[src/rtl/trap_pkg.sv]
// Shared types and constants for the machine-mode trap controller: FSM states, cause codes,
// CSR addresses and MSTATUS bit positions.
package trap_pkg;

    typedef enum logic [2:0] {
        StIdle,
        StWMepc,
        StWMcause,
        StWMtval,
        StWMstatus,
        StMretW,
        StRedirect
    } trap_state_t;

    localparam logic [3:0] CAUSE_ILLEGAL = 4'd2;
    localparam logic [3:0] CAUSE_EBREAK  = 4'd3;
    localparam logic [3:0] CAUSE_ECALL   = 4'd11;
    localparam logic [3:0] IRQ_MSI       = 4'd3;
    localparam logic [3:0] IRQ_MTI       = 4'd7;
    localparam logic [3:0] IRQ_MEI       = 4'd11;

    localparam logic [11:0] CSR_MSTATUS = 12'h300;
    localparam logic [11:0] CSR_MEPC    = 12'h341;
    localparam logic [11:0] CSR_MCAUSE  = 12'h342;
    localparam logic [11:0] CSR_MTVAL   = 12'h343;

    localparam int unsigned MSTATUS_MIE    = 3;
    localparam int unsigned MSTATUS_MPIE   = 7;
    localparam int unsigned MSTATUS_MPP_LO = 11;
    localparam int unsigned MSTATUS_MPP_HI = 12;

endpackage

[src/rtl/trap_controller_if.sv]
// Bundle of pipeline, CSR-file and fetch-redirect signals around the trap controller.
// master: the controller side; slave: the surrounding core / CSR file.
interface trap_controller_if #(
    parameter int unsigned XLEN = 32
);
    logic            illegal_instr;
    logic            ebreak;
    logic            ecall;
    logic            mret;
    logic [XLEN-1:0] trap_pc;
    logic [XLEN-1:0] trap_val;
    logic            irq_software;
    logic            irq_timer;
    logic            irq_external;
    logic [XLEN-1:0] mstatus_in;
    logic [XLEN-1:0] mie_in;
    logic [XLEN-1:0] mtvec_in;
    logic [XLEN-1:0] mepc_in;
    logic            csr_write_done;
    logic            csr_write_enable;
    logic [11:0]     csr_write_addr;
    logic [XLEN-1:0] csr_write_data;
    logic            flush;
    logic            stall;
    logic            redirect_valid;
    logic [XLEN-1:0] redirect_pc;
    logic            trap_busy;

    modport master (
        input  illegal_instr, ebreak, ecall, mret, trap_pc, trap_val,
        input  irq_software, irq_timer, irq_external,
        input  mstatus_in, mie_in, mtvec_in, mepc_in, csr_write_done,
        output csr_write_enable, csr_write_addr, csr_write_data,
        output flush, stall, redirect_valid, redirect_pc, trap_busy
    );

    modport slave (
        output illegal_instr, ebreak, ecall, mret, trap_pc, trap_val,
        output irq_software, irq_timer, irq_external,
        output mstatus_in, mie_in, mtvec_in, mepc_in, csr_write_done,
        input  csr_write_enable, csr_write_addr, csr_write_data,
        input  flush, stall, redirect_valid, redirect_pc, trap_busy
    );
endinterface

[src/rtl/trap_cause_encoder.sv]
// Combinational priority encoder: sync exception flags beat enabled interrupts.
// Order: illegal > ebreak > ecall > external > software > timer.
module trap_cause_encoder
    import trap_pkg::*;
#(
    parameter int unsigned XLEN = 32
) (
    input  logic            i_illegal,
    input  logic            i_ebreak,
    input  logic            i_ecall,
    input  logic            i_irq_sw,
    input  logic            i_irq_tm,
    input  logic            i_irq_ext,
    input  logic            i_global_ie,
    input  logic            i_mie_sw,
    input  logic            i_mie_tm,
    input  logic            i_mie_ext,
    output logic            o_take,
    output logic [XLEN-1:0] o_cause
);
    logic       w_is_irq;
    logic [3:0] w_code;

    always_comb begin
        o_take   = 1'b1;
        w_is_irq = 1'b0;
        w_code   = 4'd0;
        if (i_illegal) begin
            w_code = CAUSE_ILLEGAL;
        end else if (i_ebreak) begin
            w_code = CAUSE_EBREAK;
        end else if (i_ecall) begin
            w_code = CAUSE_ECALL;
        end else if (i_global_ie && i_mie_ext && i_irq_ext) begin
            w_is_irq = 1'b1;
            w_code   = IRQ_MEI;
        end else if (i_global_ie && i_mie_sw && i_irq_sw) begin
            w_is_irq = 1'b1;
            w_code   = IRQ_MSI;
        end else if (i_global_ie && i_mie_tm && i_irq_tm) begin
            w_is_irq = 1'b1;
            w_code   = IRQ_MTI;
        end else begin
            o_take = 1'b0;
        end
        o_cause = {w_is_irq, {(XLEN-5){1'b0}}, w_code};
    end
endmodule

[src/rtl/trap_controller.sv]
// Machine-mode trap entry / MRET sequencer driving the CSR file's single write port.
// Optional TRAP_VECTORED_EN: interrupts with MTVEC mode 01 jump to base + 4*code.
module trap_controller
    import trap_pkg::*;
#(
    parameter int unsigned     XLEN         = 32,
    parameter logic [XLEN-1:0] RESET_VECTOR = '0
) (
    input logic              clk,
    input logic              rst,
    trap_controller_if.master bus
);
    logic            w_take;
    logic [XLEN-1:0] w_cause;
    logic [XLEN-1:0] w_target;
    logic [XLEN-1:0] w_trap_status;
    logic [XLEN-1:0] w_mret_status;
    logic            w_unused_bits;

    trap_state_t     r_state;
    logic [XLEN-1:0] r_cause, r_tval, r_status, r_target;
    logic            r_we, r_flush, r_stall, r_rv, r_busy;
    logic [11:0]     r_addr;
    logic [XLEN-1:0] r_data, r_rpc;

    trap_cause_encoder #(.XLEN(XLEN)) u_enc (
        .i_illegal   (bus.illegal_instr),
        .i_ebreak    (bus.ebreak),
        .i_ecall     (bus.ecall),
        .i_irq_sw    (bus.irq_software),
        .i_irq_tm    (bus.irq_timer),
        .i_irq_ext   (bus.irq_external),
        .i_global_ie (bus.mstatus_in[MSTATUS_MIE]),
        .i_mie_sw    (bus.mie_in[IRQ_MSI]),
        .i_mie_tm    (bus.mie_in[IRQ_MTI]),
        .i_mie_ext   (bus.mie_in[IRQ_MEI]),
        .o_take      (w_take),
        .o_cause     (w_cause)
    );

    assign w_unused_bits = ^{bus.mie_in, bus.mtvec_in[1:0]};

    always_comb begin
        w_target = {bus.mtvec_in[XLEN-1:2], 2'b00};
`ifdef TRAP_VECTORED_EN
        if (w_cause[XLEN-1] && (bus.mtvec_in[1:0] == 2'b01)) begin
            w_target = w_target + {{(XLEN-6){1'b0}}, w_cause[3:0], 2'b00};
        end
`endif
        w_trap_status                                = bus.mstatus_in;
        w_trap_status[MSTATUS_MPIE]                  = bus.mstatus_in[MSTATUS_MIE];
        w_trap_status[MSTATUS_MIE]                   = 1'b0;
        w_trap_status[MSTATUS_MPP_HI:MSTATUS_MPP_LO] = 2'b11;
        w_mret_status                                = bus.mstatus_in;
        w_mret_status[MSTATUS_MIE]                   = bus.mstatus_in[MSTATUS_MPIE];
        w_mret_status[MSTATUS_MPIE]                  = 1'b1;
        w_mret_status[MSTATUS_MPP_HI:MSTATUS_MPP_LO] = 2'b11;
    end

    always_ff @(posedge clk or posedge rst) begin
        if (rst) begin
            r_state  <= StIdle;
            r_cause  <= '0;
            r_tval   <= '0;
            r_status <= '0;
            r_target <= '0;
            r_we     <= 1'b0;
            r_addr   <= '0;
            r_data   <= '0;
            r_flush  <= 1'b0;
            r_stall  <= 1'b0;
            r_rv     <= 1'b0;
            r_rpc    <= RESET_VECTOR;
            r_busy   <= 1'b0;
        end else begin
            r_flush <= 1'b0;
            r_rv    <= 1'b0;
            unique case (r_state)
                StIdle: begin
                    r_rpc <= RESET_VECTOR;
                    // A trap and an MRET in the same cycle: the trap wins, the MRET is dropped.
                    if (w_take) begin
                        r_state  <= StWMepc;
                        r_cause  <= w_cause;
                        r_tval   <= bus.trap_val;
                        r_status <= w_trap_status;
                        r_target <= w_target;
                        r_we     <= 1'b1;
                        r_addr   <= CSR_MEPC;
                        r_data   <= bus.trap_pc;
                        r_flush  <= 1'b1;
                        r_stall  <= 1'b1;
                        r_busy   <= 1'b1;
                    end else if (bus.mret) begin
                        r_state  <= StMretW;
                        r_target <= bus.mepc_in;
                        r_we     <= 1'b1;
                        r_addr   <= CSR_MSTATUS;
                        r_data   <= w_mret_status;
                        r_flush  <= 1'b1;
                        r_stall  <= 1'b1;
                        r_busy   <= 1'b1;
                    end
                end
                StWMepc: if (bus.csr_write_done) begin
                    r_state <= StWMcause;
                    r_addr  <= CSR_MCAUSE;
                    r_data  <= r_cause;
                end
                StWMcause: if (bus.csr_write_done) begin
                    r_state <= StWMtval;
                    r_addr  <= CSR_MTVAL;
                    r_data  <= r_tval;
                end
                StWMtval: if (bus.csr_write_done) begin
                    r_state <= StWMstatus;
                    r_addr  <= CSR_MSTATUS;
                    r_data  <= r_status;
                end
                StWMstatus, StMretW: if (bus.csr_write_done) begin
                    r_state <= StRedirect;
                    r_we    <= 1'b0;
                    r_addr  <= '0;
                    r_data  <= '0;
                    r_rv    <= 1'b1;
                    r_rpc   <= r_target;
                end
                StRedirect: begin
                    r_state <= StIdle;
                    r_stall <= 1'b0;
                    r_busy  <= 1'b0;
                    r_rpc   <= RESET_VECTOR;
                end
                default: r_state <= StIdle;
            endcase
        end
    end

    assign bus.csr_write_enable = r_we;
    assign bus.csr_write_addr   = r_addr;
    assign bus.csr_write_data   = r_data;
    assign bus.flush            = r_flush;
    assign bus.stall            = r_stall;
    assign bus.redirect_valid   = r_rv;
    assign bus.redirect_pc      = r_rpc;
    assign bus.trap_busy        = r_busy;
endmodule
[src/flat_wrapper.sv]
// flat-port wrapper written by rule: the top's interface ports become plain ports
module trap_controller_flat import trap_pkg::*;
#(
    parameter int unsigned     XLEN         = 32,
    parameter logic [XLEN-1:0] RESET_VECTOR = '0
)
  (clk, rst, bus_illegal_instr, bus_ebreak, bus_ecall, bus_mret, bus_trap_pc, bus_trap_val, bus_irq_software, bus_irq_timer, bus_irq_external, bus_mstatus_in, bus_mie_in, bus_mtvec_in, bus_mepc_in, bus_csr_write_done, bus_csr_write_enable, bus_csr_write_addr, bus_csr_write_data, bus_flush, bus_stall, bus_redirect_valid, bus_redirect_pc, bus_trap_busy);
  trap_controller_if #(.XLEN(XLEN)) bus_i ();
  input logic clk;
  input logic rst;
  input wire logic [$bits(bus_i.illegal_instr)-1:0] bus_illegal_instr;
  input wire logic [$bits(bus_i.ebreak)-1:0] bus_ebreak;
  input wire logic [$bits(bus_i.ecall)-1:0] bus_ecall;
  input wire logic [$bits(bus_i.mret)-1:0] bus_mret;
  input wire logic [$bits(bus_i.trap_pc)-1:0] bus_trap_pc;
  input wire logic [$bits(bus_i.trap_val)-1:0] bus_trap_val;
  input wire logic [$bits(bus_i.irq_software)-1:0] bus_irq_software;
  input wire logic [$bits(bus_i.irq_timer)-1:0] bus_irq_timer;
  input wire logic [$bits(bus_i.irq_external)-1:0] bus_irq_external;
  input wire logic [$bits(bus_i.mstatus_in)-1:0] bus_mstatus_in;
  input wire logic [$bits(bus_i.mie_in)-1:0] bus_mie_in;
  input wire logic [$bits(bus_i.mtvec_in)-1:0] bus_mtvec_in;
  input wire logic [$bits(bus_i.mepc_in)-1:0] bus_mepc_in;
  input wire logic [$bits(bus_i.csr_write_done)-1:0] bus_csr_write_done;
  output wire logic [$bits(bus_i.csr_write_enable)-1:0] bus_csr_write_enable;
  output wire logic [$bits(bus_i.csr_write_addr)-1:0] bus_csr_write_addr;
  output wire logic [$bits(bus_i.csr_write_data)-1:0] bus_csr_write_data;
  output wire logic [$bits(bus_i.flush)-1:0] bus_flush;
  output wire logic [$bits(bus_i.stall)-1:0] bus_stall;
  output wire logic [$bits(bus_i.redirect_valid)-1:0] bus_redirect_valid;
  output wire logic [$bits(bus_i.redirect_pc)-1:0] bus_redirect_pc;
  output wire logic [$bits(bus_i.trap_busy)-1:0] bus_trap_busy;
  assign bus_i.illegal_instr = bus_illegal_instr;
  assign bus_i.ebreak = bus_ebreak;
  assign bus_i.ecall = bus_ecall;
  assign bus_i.mret = bus_mret;
  assign bus_i.trap_pc = bus_trap_pc;
  assign bus_i.trap_val = bus_trap_val;
  assign bus_i.irq_software = bus_irq_software;
  assign bus_i.irq_timer = bus_irq_timer;
  assign bus_i.irq_external = bus_irq_external;
  assign bus_i.mstatus_in = bus_mstatus_in;
  assign bus_i.mie_in = bus_mie_in;
  assign bus_i.mtvec_in = bus_mtvec_in;
  assign bus_i.mepc_in = bus_mepc_in;
  assign bus_i.csr_write_done = bus_csr_write_done;
  assign bus_csr_write_enable = bus_i.csr_write_enable;
  assign bus_csr_write_addr = bus_i.csr_write_addr;
  assign bus_csr_write_data = bus_i.csr_write_data;
  assign bus_flush = bus_i.flush;
  assign bus_stall = bus_i.stall;
  assign bus_redirect_valid = bus_i.redirect_valid;
  assign bus_redirect_pc = bus_i.redirect_pc;
  assign bus_trap_busy = bus_i.trap_busy;
  trap_controller #(.XLEN(XLEN), .RESET_VECTOR(RESET_VECTOR)) u_core (.clk(clk), .rst(rst), .bus(bus_i));
endmodule
[config.mk]
export PLATFORM = ihp-sg13g2
export DESIGN_NAME = trap_controller_flat
export DESIGN_NICKNAME = d
export VERILOG_FILES = /design/src/rtl/trap_pkg.sv /design/src/rtl/trap_controller_if.sv /design/src/rtl/trap_cause_encoder.sv /design/src/rtl/trap_controller.sv /design/src/flat_wrapper.sv
export SDC_FILE = /design/constraint.sdc
export NUM_CORES = 1
export LEC_CHECK = 0
export ABC_CLOCK_PERIOD_IN_PS = 8000
export BUFFER_PORTS_ARGS = -buffer_cell sg13g2_buf_2
export CAP_MARGIN = 20
export CORE_ASPECT_RATIO = 1.1
export CORE_UTILIZATION = 40
export DETAILED_ROUTE_END_ITERATION = 12
export PLACE_DENSITY_LB_ADDON = 0.1
export SYNTH_ARGS = -nofsm -noshare
export SYNTH_HDL_FRONTEND = slang
export SYNTH_SLANG_ARGS = --single-unit
export TNS_END_PERCENT = 1
[constraint.sdc]
create_clock -name clk -period 8 [get_ports clk]
set_input_delay 0.4 -clock clk [delete_from_list [all_inputs] [get_ports clk]]
set_output_delay 0.4 -clock clk [all_outputs]
set_load 0.01 [all_outputs]
==> results of run 1 <==
## synthesized netlist by cell type
cell        n  area, sq um
dfrbpq_1  174         8520
mux2_1    156         2830
a21oi_1    67          608
o21ai_1    48          435
buf_1      47          341
inv_1      42          229
nand3_1    37          336
and2_1     31          281
a221oi_1   29          421
and4_1     29          421
buf_2      25          227
nand2_1    15          109
nor2_1     13         94.3
a22oi_1     7         75.9
nand2b_1    6         54.4
a21o_1      5         63.5
buf_8       4         94.3
nor3_1      4         36.3
buf_4       3         43.5
nand3b_1    3         38.1
nand4_1     3         32.7
or2_1       3         27.2
nor2b_1     2         18.1
and3_1      1         12.7
inv_4       1         10.9
nand2_2     1         10.9
nor4_1      1         10.9
tielo       1         7.26
xnor2_1     1         14.5
## report_power, final
part           switching [uW]  total, uW  internal, uW
clock network             286        886           598
logic                     551       1150           595
registers                 135       1900          1760
## cells by family (layout without fill, tap and decap cells)
group / Yosys count / after routing / synth area share
and+or+nand+nor: 149 / 149 / 0.0962
other: 1 / 7 / 0.000471
DFF: 174 / 174 / 0.553
muxes: 156 / 156 / 0.184
xor gates and xnor gates: 1 / 1 / 0.000942
AOI/OAI and AO/OA: 156 / 156 / 0.104
buffers and inverters: 122 / 462 / 0.0614
## area by class of cell
type	instances	area share
multi-input combinational	462	0.307
clock inverter	14	0.00394
timing repair buffer	356	0.156
inverter	43	0.0124
tie	7	0.00263
sequential	174	0.441
clock buffer	49	0.0777
## registers in the layout (all words and copies together), names as in the netlist, 3 cells and up
register / count
u_core.r_cause: 5
u_core.bus.redirect_pc: 32
u_core.r_state: 3
u_core.r_tval: 32
u_core.r_status: 30
u_core.bus.csr_write_data: 32
u_core.r_target: 32
u_core.bus.csr_write_addr: 4
## metal layers
metal | part of all wire | GRT usage | vias to the layer above
Metal5 | 0.00054 | 0 | -
Metal4 | 0.012 | 0 | 3
Metal3 | 0.48 | 0.148 | 53
Metal2 | 0.51 | 0.204 | 3055
Metal1 | - | - | 3529
## per-stage QoR
stage	cells	hold slack, ns
after CTS	1105	0.179
after global routing	1105	0.178
final	1105	0.201
after floorplan	765	0.261
after detailed placement	1042	0.274
after global placement	1042	0.269
## path summary, 6_finish.rpt
| path | cells past startpoint | slack, ns | from | end |
|---|---|---|---|---|
| worst min register to register | 2 | 0.28 | u_core.r_target[13] | u_core.bus.redirect_pc[13] |
| max in group asynchronous | 6 | 6.55 | rst | u_core.r_status[8] |
| worst max-delay path | 7 | 5.88 | u_core.r_state[0] | u_core.bus.csr_write_data[28] |
| min in group asynchronous | 2 | 0.42 | rst | u_core.r_tval[27] |
| worst min-delay path | 2 | 0.20 | bus_illegal_instr | u_core.r_cause[0] |
| worst max register to register | 7 | 5.88 | u_core.r_state[0] | u_core.bus.csr_write_data[28] |
==> summary.md, run 1 <==
| Metric | Value |
|---|---|
| Avg Synthesized Cell Area | around 20 sq um |
| First drt pass iteration count | 4 |
| Worst path required time | 8.24 ns |
| Failing checks | fanout limit |
| Status | finished, violations left |
| DRC violations left | 0 |
| # IOs | around 280 |
| Synthesis Warnings | 1 |
| Seq/Total Area, Yosys | 0.553 |
| CTS tree | built |
| DR iter-0 viols | a little over 300 |
| VDD IR-drop max | around 2700 uV |
| Synthesized area | about 15000 sq um |
| Yosys reg bits | between 150 and 200 |
| Synth unique cells | 29 |
| Initial antenna violation count | 0 |
| Final setup vio count | 0 |
| Global-route wire length before repair | between 50 and 60 mm |
| Kind of cell adding the most delay to the critical path | simple AND/OR/NAND/NOR gates |
| Vias | between 6000 and 7000 |
| Worst endpoint data arrival time | 2.36 ns |
| Cell repeated most along the worst path | buf_1 |
| Max-fanout violation count | 1 |
| Slew margin rel. | 0.774 |
| Total CTS buffers | 49 |
| Reg area | 8520 sq um |
| CP Max Fanout | 8 |
| Setup ws final | roughly 5.9 ns |
| Ant diodes | 0 |
| Layout cell share with drive strength beyond 1 | 0.265 |
| Final ANT Viol Nets | 0 |
| Hold buffers post-CTS | 0 |
| PD cells | just over 200 nW/um^2 |
| Worst path slowest cell | nand4_1 |
| HP Class | in -> reg |
| Critical Path, Cell by Cell | nor3_1 -> nand4_1 -> and2_1 -> buf_1 -> buf_1 -> buf_1 -> a21oi_1 |
| Final TNS setup | 0 ns |
| Leak pwr | 1.31 uW |
| Largest net degree at the start of global routing | 17 |
| Synthesized instance count | 759 |
| HPWL after DPL | 28.1 mm |
| Metal4 routed WL | around 420 um |
| Crit path buf inv count | 3 |
| Setup slack at placement | 5.56 ns |
| Fillers | 2139 |
| RSZ-0062 raised after global routing | no |
| Max stage delay on crit path | about 0.57 ns |
| Die Y | 241 um |
| Slew @ Worst Pin | ~0.57 ns |
| Final Routed Wirelength | 35.5 mm |
| Metal3 WL | around 17 mm |
| Tapcell Cnt | 0 |
| Period Utilization, post-route | 0.265 |
| Slew Viols, Final | 0 |
| Max-cap viol count | 0 |
| Most common cell after layout, fill and taps aside | buf_2 |
| Clock Sink Count | between 150 and 200 |
| Die Area | about 53000 sq um |
| GRT Util Overall | 0.0869 |
| Worst setup SP type | flip-flop |
| Crit path kind | reg -> reg |
| Fin area | a little under 20000 sq um |
| Row cnt | 54 |
| CTS max path bufs | 3 |
| Placed cell area | 17800 sq um |
| Endpoints failing hold | 0 |
| Nets | roughly 1300 |
| Fmax | 472 MHz |
| Crit. End Element | flip-flop |
| PortBufs | approximately 240 |
| DRT Metal2 WL | between 15 and 20 mm |
| Core Util, Final | 0.508 |
| DIE WIDTH | around 220 um |
| Pwr Total | a little under 4000 uW |
| Latest clock arrival within the worst-skew pair | between 0.3 and 0.4 ns |
| GRT Residual Overflow | 0 |
| Root buffer cell | buf_8 |
| Reg clk slew, reported paths | approximately 0.030 ns |
| H-tree levels | 5 |
| Commonest cells after routing, fill and taps aside | buf_2, dfrbpq_1, mux2_1 |
| Core ar. | approximately 38000 sq um |
| Post-CTS resize count | 0 |
| Starting Density | 0.404 |
| Layout Skew | between 0.007 and 0.008 ns |
| Vias per cell | around 6.0 |
| Layout area overhead | 25.6% |
| Postcts setup bufs | 0 |
| WL/cell | approximately 32 um |
| Area of the multi-input gates | ~6000 sq um |
| Vias in the first global route | ~7500 |
| Fin crit period | ~2.1 ns |
| Placer Congestion | ~0.55 |
Power figures use the tool's default switching activity.
==> inputs of run 2 (changes only) <==
--- a/config.mk
+++ b/config.mk
@@ -5,7 +5,7 @@
 export SDC_FILE = /design/constraint.sdc
 export NUM_CORES = 1
 export LEC_CHECK = 0
-export ABC_CLOCK_PERIOD_IN_PS = 8000
+export ABC_CLOCK_PERIOD_IN_PS = 1800
 export BUFFER_PORTS_ARGS = -buffer_cell sg13g2_buf_2
 export CAP_MARGIN = 20
 export CORE_ASPECT_RATIO = 1.1
==> constraint.sdc (replaced) <==
create_clock -name clk -period 1.8 [get_ports clk]
set_input_delay 0.09 -clock clk [delete_from_list [all_inputs] [get_ports clk]]
set_output_delay 0.09 -clock clk [all_outputs]
set_load 0.01 [all_outputs]
==> run 2 against run 1 <==
- the run still ends with fanout limit unresolved
- global-route usage rose by 0.37 points
- worst hold slack worse by 0.19 ns
- non-clock buffer count grew 130
- largest cell class unchanged
==> summary.md, run 2 (synthesized netlist as in run 1, its figures left out) <==
| Metric | Value |
|---|---|
| Status | finished, violations left |
| Failing checks | fanout limit |
| CTS tree | built |
| WL/cell | 30.0 um |
| PortBufs | ~240 |
| Crit path kind | in -> reg |
| DRC violations left | 0 |
| Setup ws final | around 0.099 ns |
| Layout Skew | 0.00912 ns |
| Layout cell share with drive strength beyond 1 | 0.252 |
| Latest clock arrival within the worst-skew pair | 0.38 ns |
| CP Max Fanout | 8 |
| # IOs | about 280 |
| Placed cell area | 17900 sq um |
| Ant diodes | 0 |
| Area of the multi-input gates | ~5900 sq um |
| Layout area overhead | 39.4% |
| Vias in the first global route | 7855 |
| Worst path slowest cell | dlygate4sd3_1 |
| Fillers | roughly 2000 |
| Vias per cell | roughly 5.7 |
| Die Y | ~240 um |
| Critical Path, Cell by Cell | dlygate4sd3_1 -> buf_2 -> nand2_1 -> a21o_1 -> nand2_2 -> buf_1 -> buf_1 -> mux2_1 -> dlygate4sd3_1 -> mux2_1 |
| Leak pwr | around 1.2 uW |
| Max-cap viol count | 0 |
| Core ar. | roughly 38000 sq um |
| R2R setup slack | about 0.27 ns |
| Most common cell after layout, fill and taps aside | buf_2 |
| Nets | ~1400 |
| Die Area | 53500 sq um |
| Period Utilization, post-route | 0.945 |
| HPWL after DPL | 28.2 mm |
| Final TNS setup | 0 ns |
| Kind of cell adding the most delay to the critical path | buffers and inverters |
| Fmax | between 500 and 600 MHz |
| Worst path required time | ~2 ns |
| Starting Density | 0.404 |
| H-tree levels | 5 |
| Setup slack at placement | roughly 0.24 ns |
| Clock Sink Count | about 170 |
| Crit. End Element | flip-flop |
| Final ANT Viol Nets | 0 |
| Commonest cells after routing, fill and taps aside | buf_2, dfrbpq_1, mux2_1 |
| Worst endpoint data arrival time | 1.96 ns |
| Max-fanout violation count | 1 |
| Fin crit period | 1.70 ns |
| Root buffer cell | buf_8 |
| Core Util, Final | 0.564 |
| Total CTS buffers | 49 |
| Global-route wire length before repair | around 56 mm |
| Max stage delay on crit path | approximately 0.38 ns |
| GRT Residual Overflow | 0 |
| Vias | approximately 7000 |
| GRT Util Overall | 0.0906 |
| CTS max path bufs | 3 |
| Tapcell Cnt | 0 |
| Placer Congestion | roughly 0.55 |
| RSZ-0062 raised after global routing | no |
| Crit path buf inv count | 5 |
| Endpoints failing hold | 0 |
| VDD IR-drop max | 16100 uV |
| Final setup vio count | 0 |
| First drt pass iteration count | 4 |
| Fin area | around 21000 sq um |
| PD cells | approximately 830 nW/um^2 |
| Initial antenna violation count | 0 |
| Largest net degree at the start of global routing | 17 |
| Worst setup SP type | input port |
| Row cnt | between 50 and 60 |
| DIE WIDTH | between 200 and 250 um |
| Slew Viols, Final | 0 |
| Slew @ Worst Pin | between 0.3 and 0.4 ns |
| HP Class | in -> reg |
| Reg area | approximately 8500 sq um |
| DR iter-0 viols | 405 |
| Slew margin rel. | 0.842 |
| Reg clk slew, reported paths | 0.03 ns |
| Final Routed Wirelength | about 37 mm |
[run 2: timing repair]
item                       4_1_cts  5_1_grt
setup buffers                    0        0
hold endpoints to repair       102        3
hold buffers                   115        4
setup endpoints to repair        0        4
gates resized for setup          0        1
[run 2: final timing paths]
kind,startpoint,endpoint,depth (start not counted)
max in group asynchronous,rst,u_core.r_status[18],5
worst min-delay path,bus_mtvec_in[23],u_core.r_target[23],3
min in group asynchronous,rst,u_core.r_status[28],3
worst min register to register,u_core.r_target[27],u_core.bus.redirect_pc[27],2
worst max register to register,u_core.r_state[0],u_core.r_status[29],6
worst max-delay path,bus_mie_in[7],u_core.r_target[9],10
[run 2: per-stage QoR]
stage | total power, uW | cells | hold slack (ns)
2_1_floorplan | 12000 | 765 | 0.162
3_3_place_gp | 13700 | 1053 | 0.263
3_5_place_dp | 13700 | 1053 | 0.267
4_1_cts | 17900 | 1231 | 0.000599
5_1_grt | 18700 | 1235 | 0.000429
6_report | 17800 | 1235 | 0.0153
[run 2: layer usage]
layer	global-route usage	up-vias	wire length [um]
Metal5	0	-	0
Metal4	0	0	595
Metal3	0.149	91	16900
Metal2	0.220	3194	19500
Metal1	-	3784	-
[run 2: final cells by class]
| class | instances | area share |
|---|---|---|
| clock buffer | 49 | 0.0700 |
| timing repair buffer | 486 | 0.239 |
| inverter | 43 | 0.0114 |
| tie | 7 | 0.00237 |
| multi-input combinational | 462 | 0.276 |
| sequential | 174 | 0.397 |
| clock inverter | 14 | 0.00355 |
[run 2: power breakdown]
group | total [uW] | switching, uW | internal [uW]
Combinational | 5400 | 2480 | 2920
Clock | 3940 | 1280 | 2660
Sequential | 8440 | 600 | 7840
[run 2: worst reg2reg max path: cells and delay by family, from the launching register on]
kind | cells | stage delay (ns)
flops | 1 | 0.23
buf+inv | 3 | 0.54
compound gates | 1 | 0.26
mux | 1 | 0.16
simple gates | 1 | 0.22
==> inputs of run 3 (changes only) <==
--- a/config.mk
+++ b/config.mk
@@ -11,7 +11,7 @@
 export CORE_ASPECT_RATIO = 1.1
 export CORE_UTILIZATION = 40
 export DETAILED_ROUTE_END_ITERATION = 12
-export PLACE_DENSITY_LB_ADDON = 0.1
+export PLACE_DENSITY = 0.79
 export SYNTH_ARGS = -nofsm -noshare
 export SYNTH_HDL_FRONTEND = slang
 export SYNTH_SLANG_ARGS = --single-unit
==> run 3 against run 2 <==
- the flow still finishes with violations (fanout limit)
- core utilization fell by 1.3 points
- critical path type unchanged
- global-route usage up 0.15 points
- non-clock buffer count fell by 22
==> summary.md, run 3 (synthesized netlist as in run 1, its figures left out) <==
| Metric | Value |
|---|---|
| Status | finished, violations left |
| Failing checks | fanout limit |
| DR iter-0 viols | between 400 and 500 |
| First drt pass iteration count | 4 |
| Row cnt | between 50 and 60 |
| Starting Density | 0.404 |
| Final setup vio count | 0 |
| Ant diodes | 0 |
| Non-Filler Instances | 1213 |
| Final TNS setup | 0 ns |
| Layout cell share with drive strength beyond 1 | 0.251 |
| RSZ-0062 raised after global routing | no |
| Initial antenna violation count | 0 |
| Crit. End Element | flip-flop |
| GRT Residual Overflow | 0 |
| Slew Viols, Final | 0 |
| Hold Path Depth | 3 |
| CTS max path bufs | 3 |
| Commonest cells after routing, fill and taps aside | buf_2, dfrbpq_1, mux2_1 |
| Endpoints failing hold | 0 |
| Layout area overhead | 36.3% |
| Nets | between 1000 and 1500 |
| Vias | 7306 |
| Reg2reg start | u_core.r_state[2] |
| Worst path slowest cell | dlygate4sd3_1 |
| Critical Path Sink | u_core.r_target[2] |
| Clock share of power | 0.220 |
| GRT Util Overall | 0.0922 |
| Worst setup SP type | input port |
| Combinational share of power | 0.303 |
| HP Class | in -> reg |
| WL/cell | ~31 um |
| VDD IR-drop max | 11100 uV |
| Vias per cell | roughly 6.0 |
| Global-route wire length before repair | approximately 57 mm |
| HPWL after DPL | 28.4 mm |
| Final ANT Viol Nets | 0 |
| PortBufs | between 200 and 250 |
| Max-fanout violation count | 1 |
| H-tree levels | 5 |
| Largest net degree at the start of global routing | 17 |
| R2R depth | 8 |
| Crit path kind | in -> reg |
| PD cells | 847 nW/um^2 |
| CTS tree | built |
| Latest clock arrival within the worst-skew pair | approximately 0.37 ns |
| Worst endpoint data arrival time | about 1.9 ns |
| Pwr Total | between 15000 and 20000 uW |
| Die Y | between 200 and 250 um |
| Vias in the first global route | ~7800 |
| Worst path required time | 2.05 ns |
| Most common cell after layout, fill and taps aside | buf_2 |
| Slew @ Worst Pin | 0.433 ns |
| Critical Path, Cell by Cell | dlygate4sd3_1 -> buf_2 -> inv_1 -> a21o_2 -> nand2_2 -> buf_2 -> buf_2 -> mux2_1 -> dlygate4sd3_1 -> mux2_1 |
| Core ar. | roughly 38000 sq um |
| Sequential power share | 0.476 |
| Fin crit period | approximately 1.7 ns |
| Period Utilization, post-route | 0.942 |
| # IOs | between 200 and 300 |
| Total CTS buffers | slightly below 50 |
| Fmax | 590 MHz |
| Clock Sink Count | about 170 |
| Layout Skew | between 0.004 and 0.005 ns |
| Leak pwr | approximately 1.2 uW |
| Cell Int Power | approximately 13000 uW |
| Reg2reg end | u_core.bus.csr_write_data[30] |
| DIE WIDTH | roughly 220 um |
| R2R setup slack | 0.19 ns |
| Slew margin rel. | 0.828 |
| Max-cap viol count | 0 |
| Placer Congestion | between 0.5 and 0.6 |
| Final Routed Wirelength | 38.0 mm |
| Cell repeated most along the worst path | buf_2 |
| Tapcell Cnt | 0 |
| Die Area | approximately 53000 sq um |
| DRC violations left | 0 |
| Root buffer cell | buf_8 |
| Sw Pwr | 4460 uW |
| Sw Ratio | 0.250 |
| Reg clk slew, reported paths | 0.03 ns |
| CP Max Fanout | 8 |
| CP Launch Point | bus_mstatus_in[3] |
| Placed Instances | about 1100 |
| Max stage delay on crit path | 0.38 ns |
## run 3: changes by cell type in the layout (fill, tap and decap cells not counted)
cell,previous run,this run
dlygate4sd3_1,119,90
buf_1,109,124
buf_4,7,2
buf_2,249,247
a21o_1,5,4
a21o_2,0,1
buf_8,35,34
## run 3: cell type report
| cell class | instances | area [sq um] |
|---|---|---|
| Fill cell | 1958 | 17100 |
| Sequential cell | 174 | 8520 |
| Multi-Input combinational cell | 462 | 5940 |
| Timing Repair Buffer | 464 | 4660 |
| Clock buffer | 49 | 1500 |
| Inverter | 43 | 245 |
| Clock inverter | 14 | 76.2 |
| Tie cell | 7 | 50.8 |
## run 3: worst max-delay path, delay by kind of cell
kind                   cells  cell delay (ns)
AO/OA/AOI/OAI              1             0.21
buffers and inverters      6             1.25
multiplexers               2             0.28
AND/OR/NAND/NOR            1             0.10
## run 3: worst min-delay path by stage
stage / to / start / slack, ns
after floorplan: u_core.r_cause[0] / bus_illegal_instr / 0.16
after global placement: u_core.r_cause[0] / bus_illegal_instr / 0.27
after detailed placement: u_core.r_cause[0] / bus_illegal_instr / 0.26
after CTS: u_core.r_target[30] / bus_mtvec_in[30] / 0.0002
after global routing: u_core.r_target[30] / bus_mepc_in[30] / 0.0002
final: u_core.r_target[31] / bus_mtvec_in[31] / 0.02
## run 3: routing by layer
layer   track usage  wire, um  vias up
Metal1            -         -     3748
Metal2        0.222     19400     3384
Metal3        0.151     17500      174
Metal4      0.00242      1090        0
Metal5            0         0        -
## run 3: stage by stage
step	utilization	instance area (sq um)	hold WS, ns	setup slack (ns)
2_1_floorplan	-	15500	0.162	0.644
3_3_place_gp	0.471	17900	0.266	0.244
3_5_place_dp	0.471	17900	0.265	0.202
4_1_cts	0.550	21000	0.000180	0.0174
5_1_grt	0.551	21000	0.000153	0.0324
6_report	0.551	21000	0.0169	0.105
## run 3: power groups by stage
| stage | clock network [uW] | registers [uW] | logic (uW) |
|---|---|---|---|
| after floorplan | 0 | 8440 | 3570 |
| after global placement | 0 | 8450 | 5070 |
| after detailed placement | 0 | 8510 | 5180 |
| after CTS | 3950 | 8470 | 5360 |
| after global routing | 4110 | 8620 | 5870 |
| final | 3920 | 8470 | 5400 |
## run 3: what timing repair did
| item | CTS | global route |
|---|---|---|
| endpoints found under the setup margin | 0 | 2 |
| resized for setup | 0 | 4 |
| hold buffers | 89 | 1 |
| setup buffers | 0 | 0 |
| hold endpoints to repair | 85 | 1 |
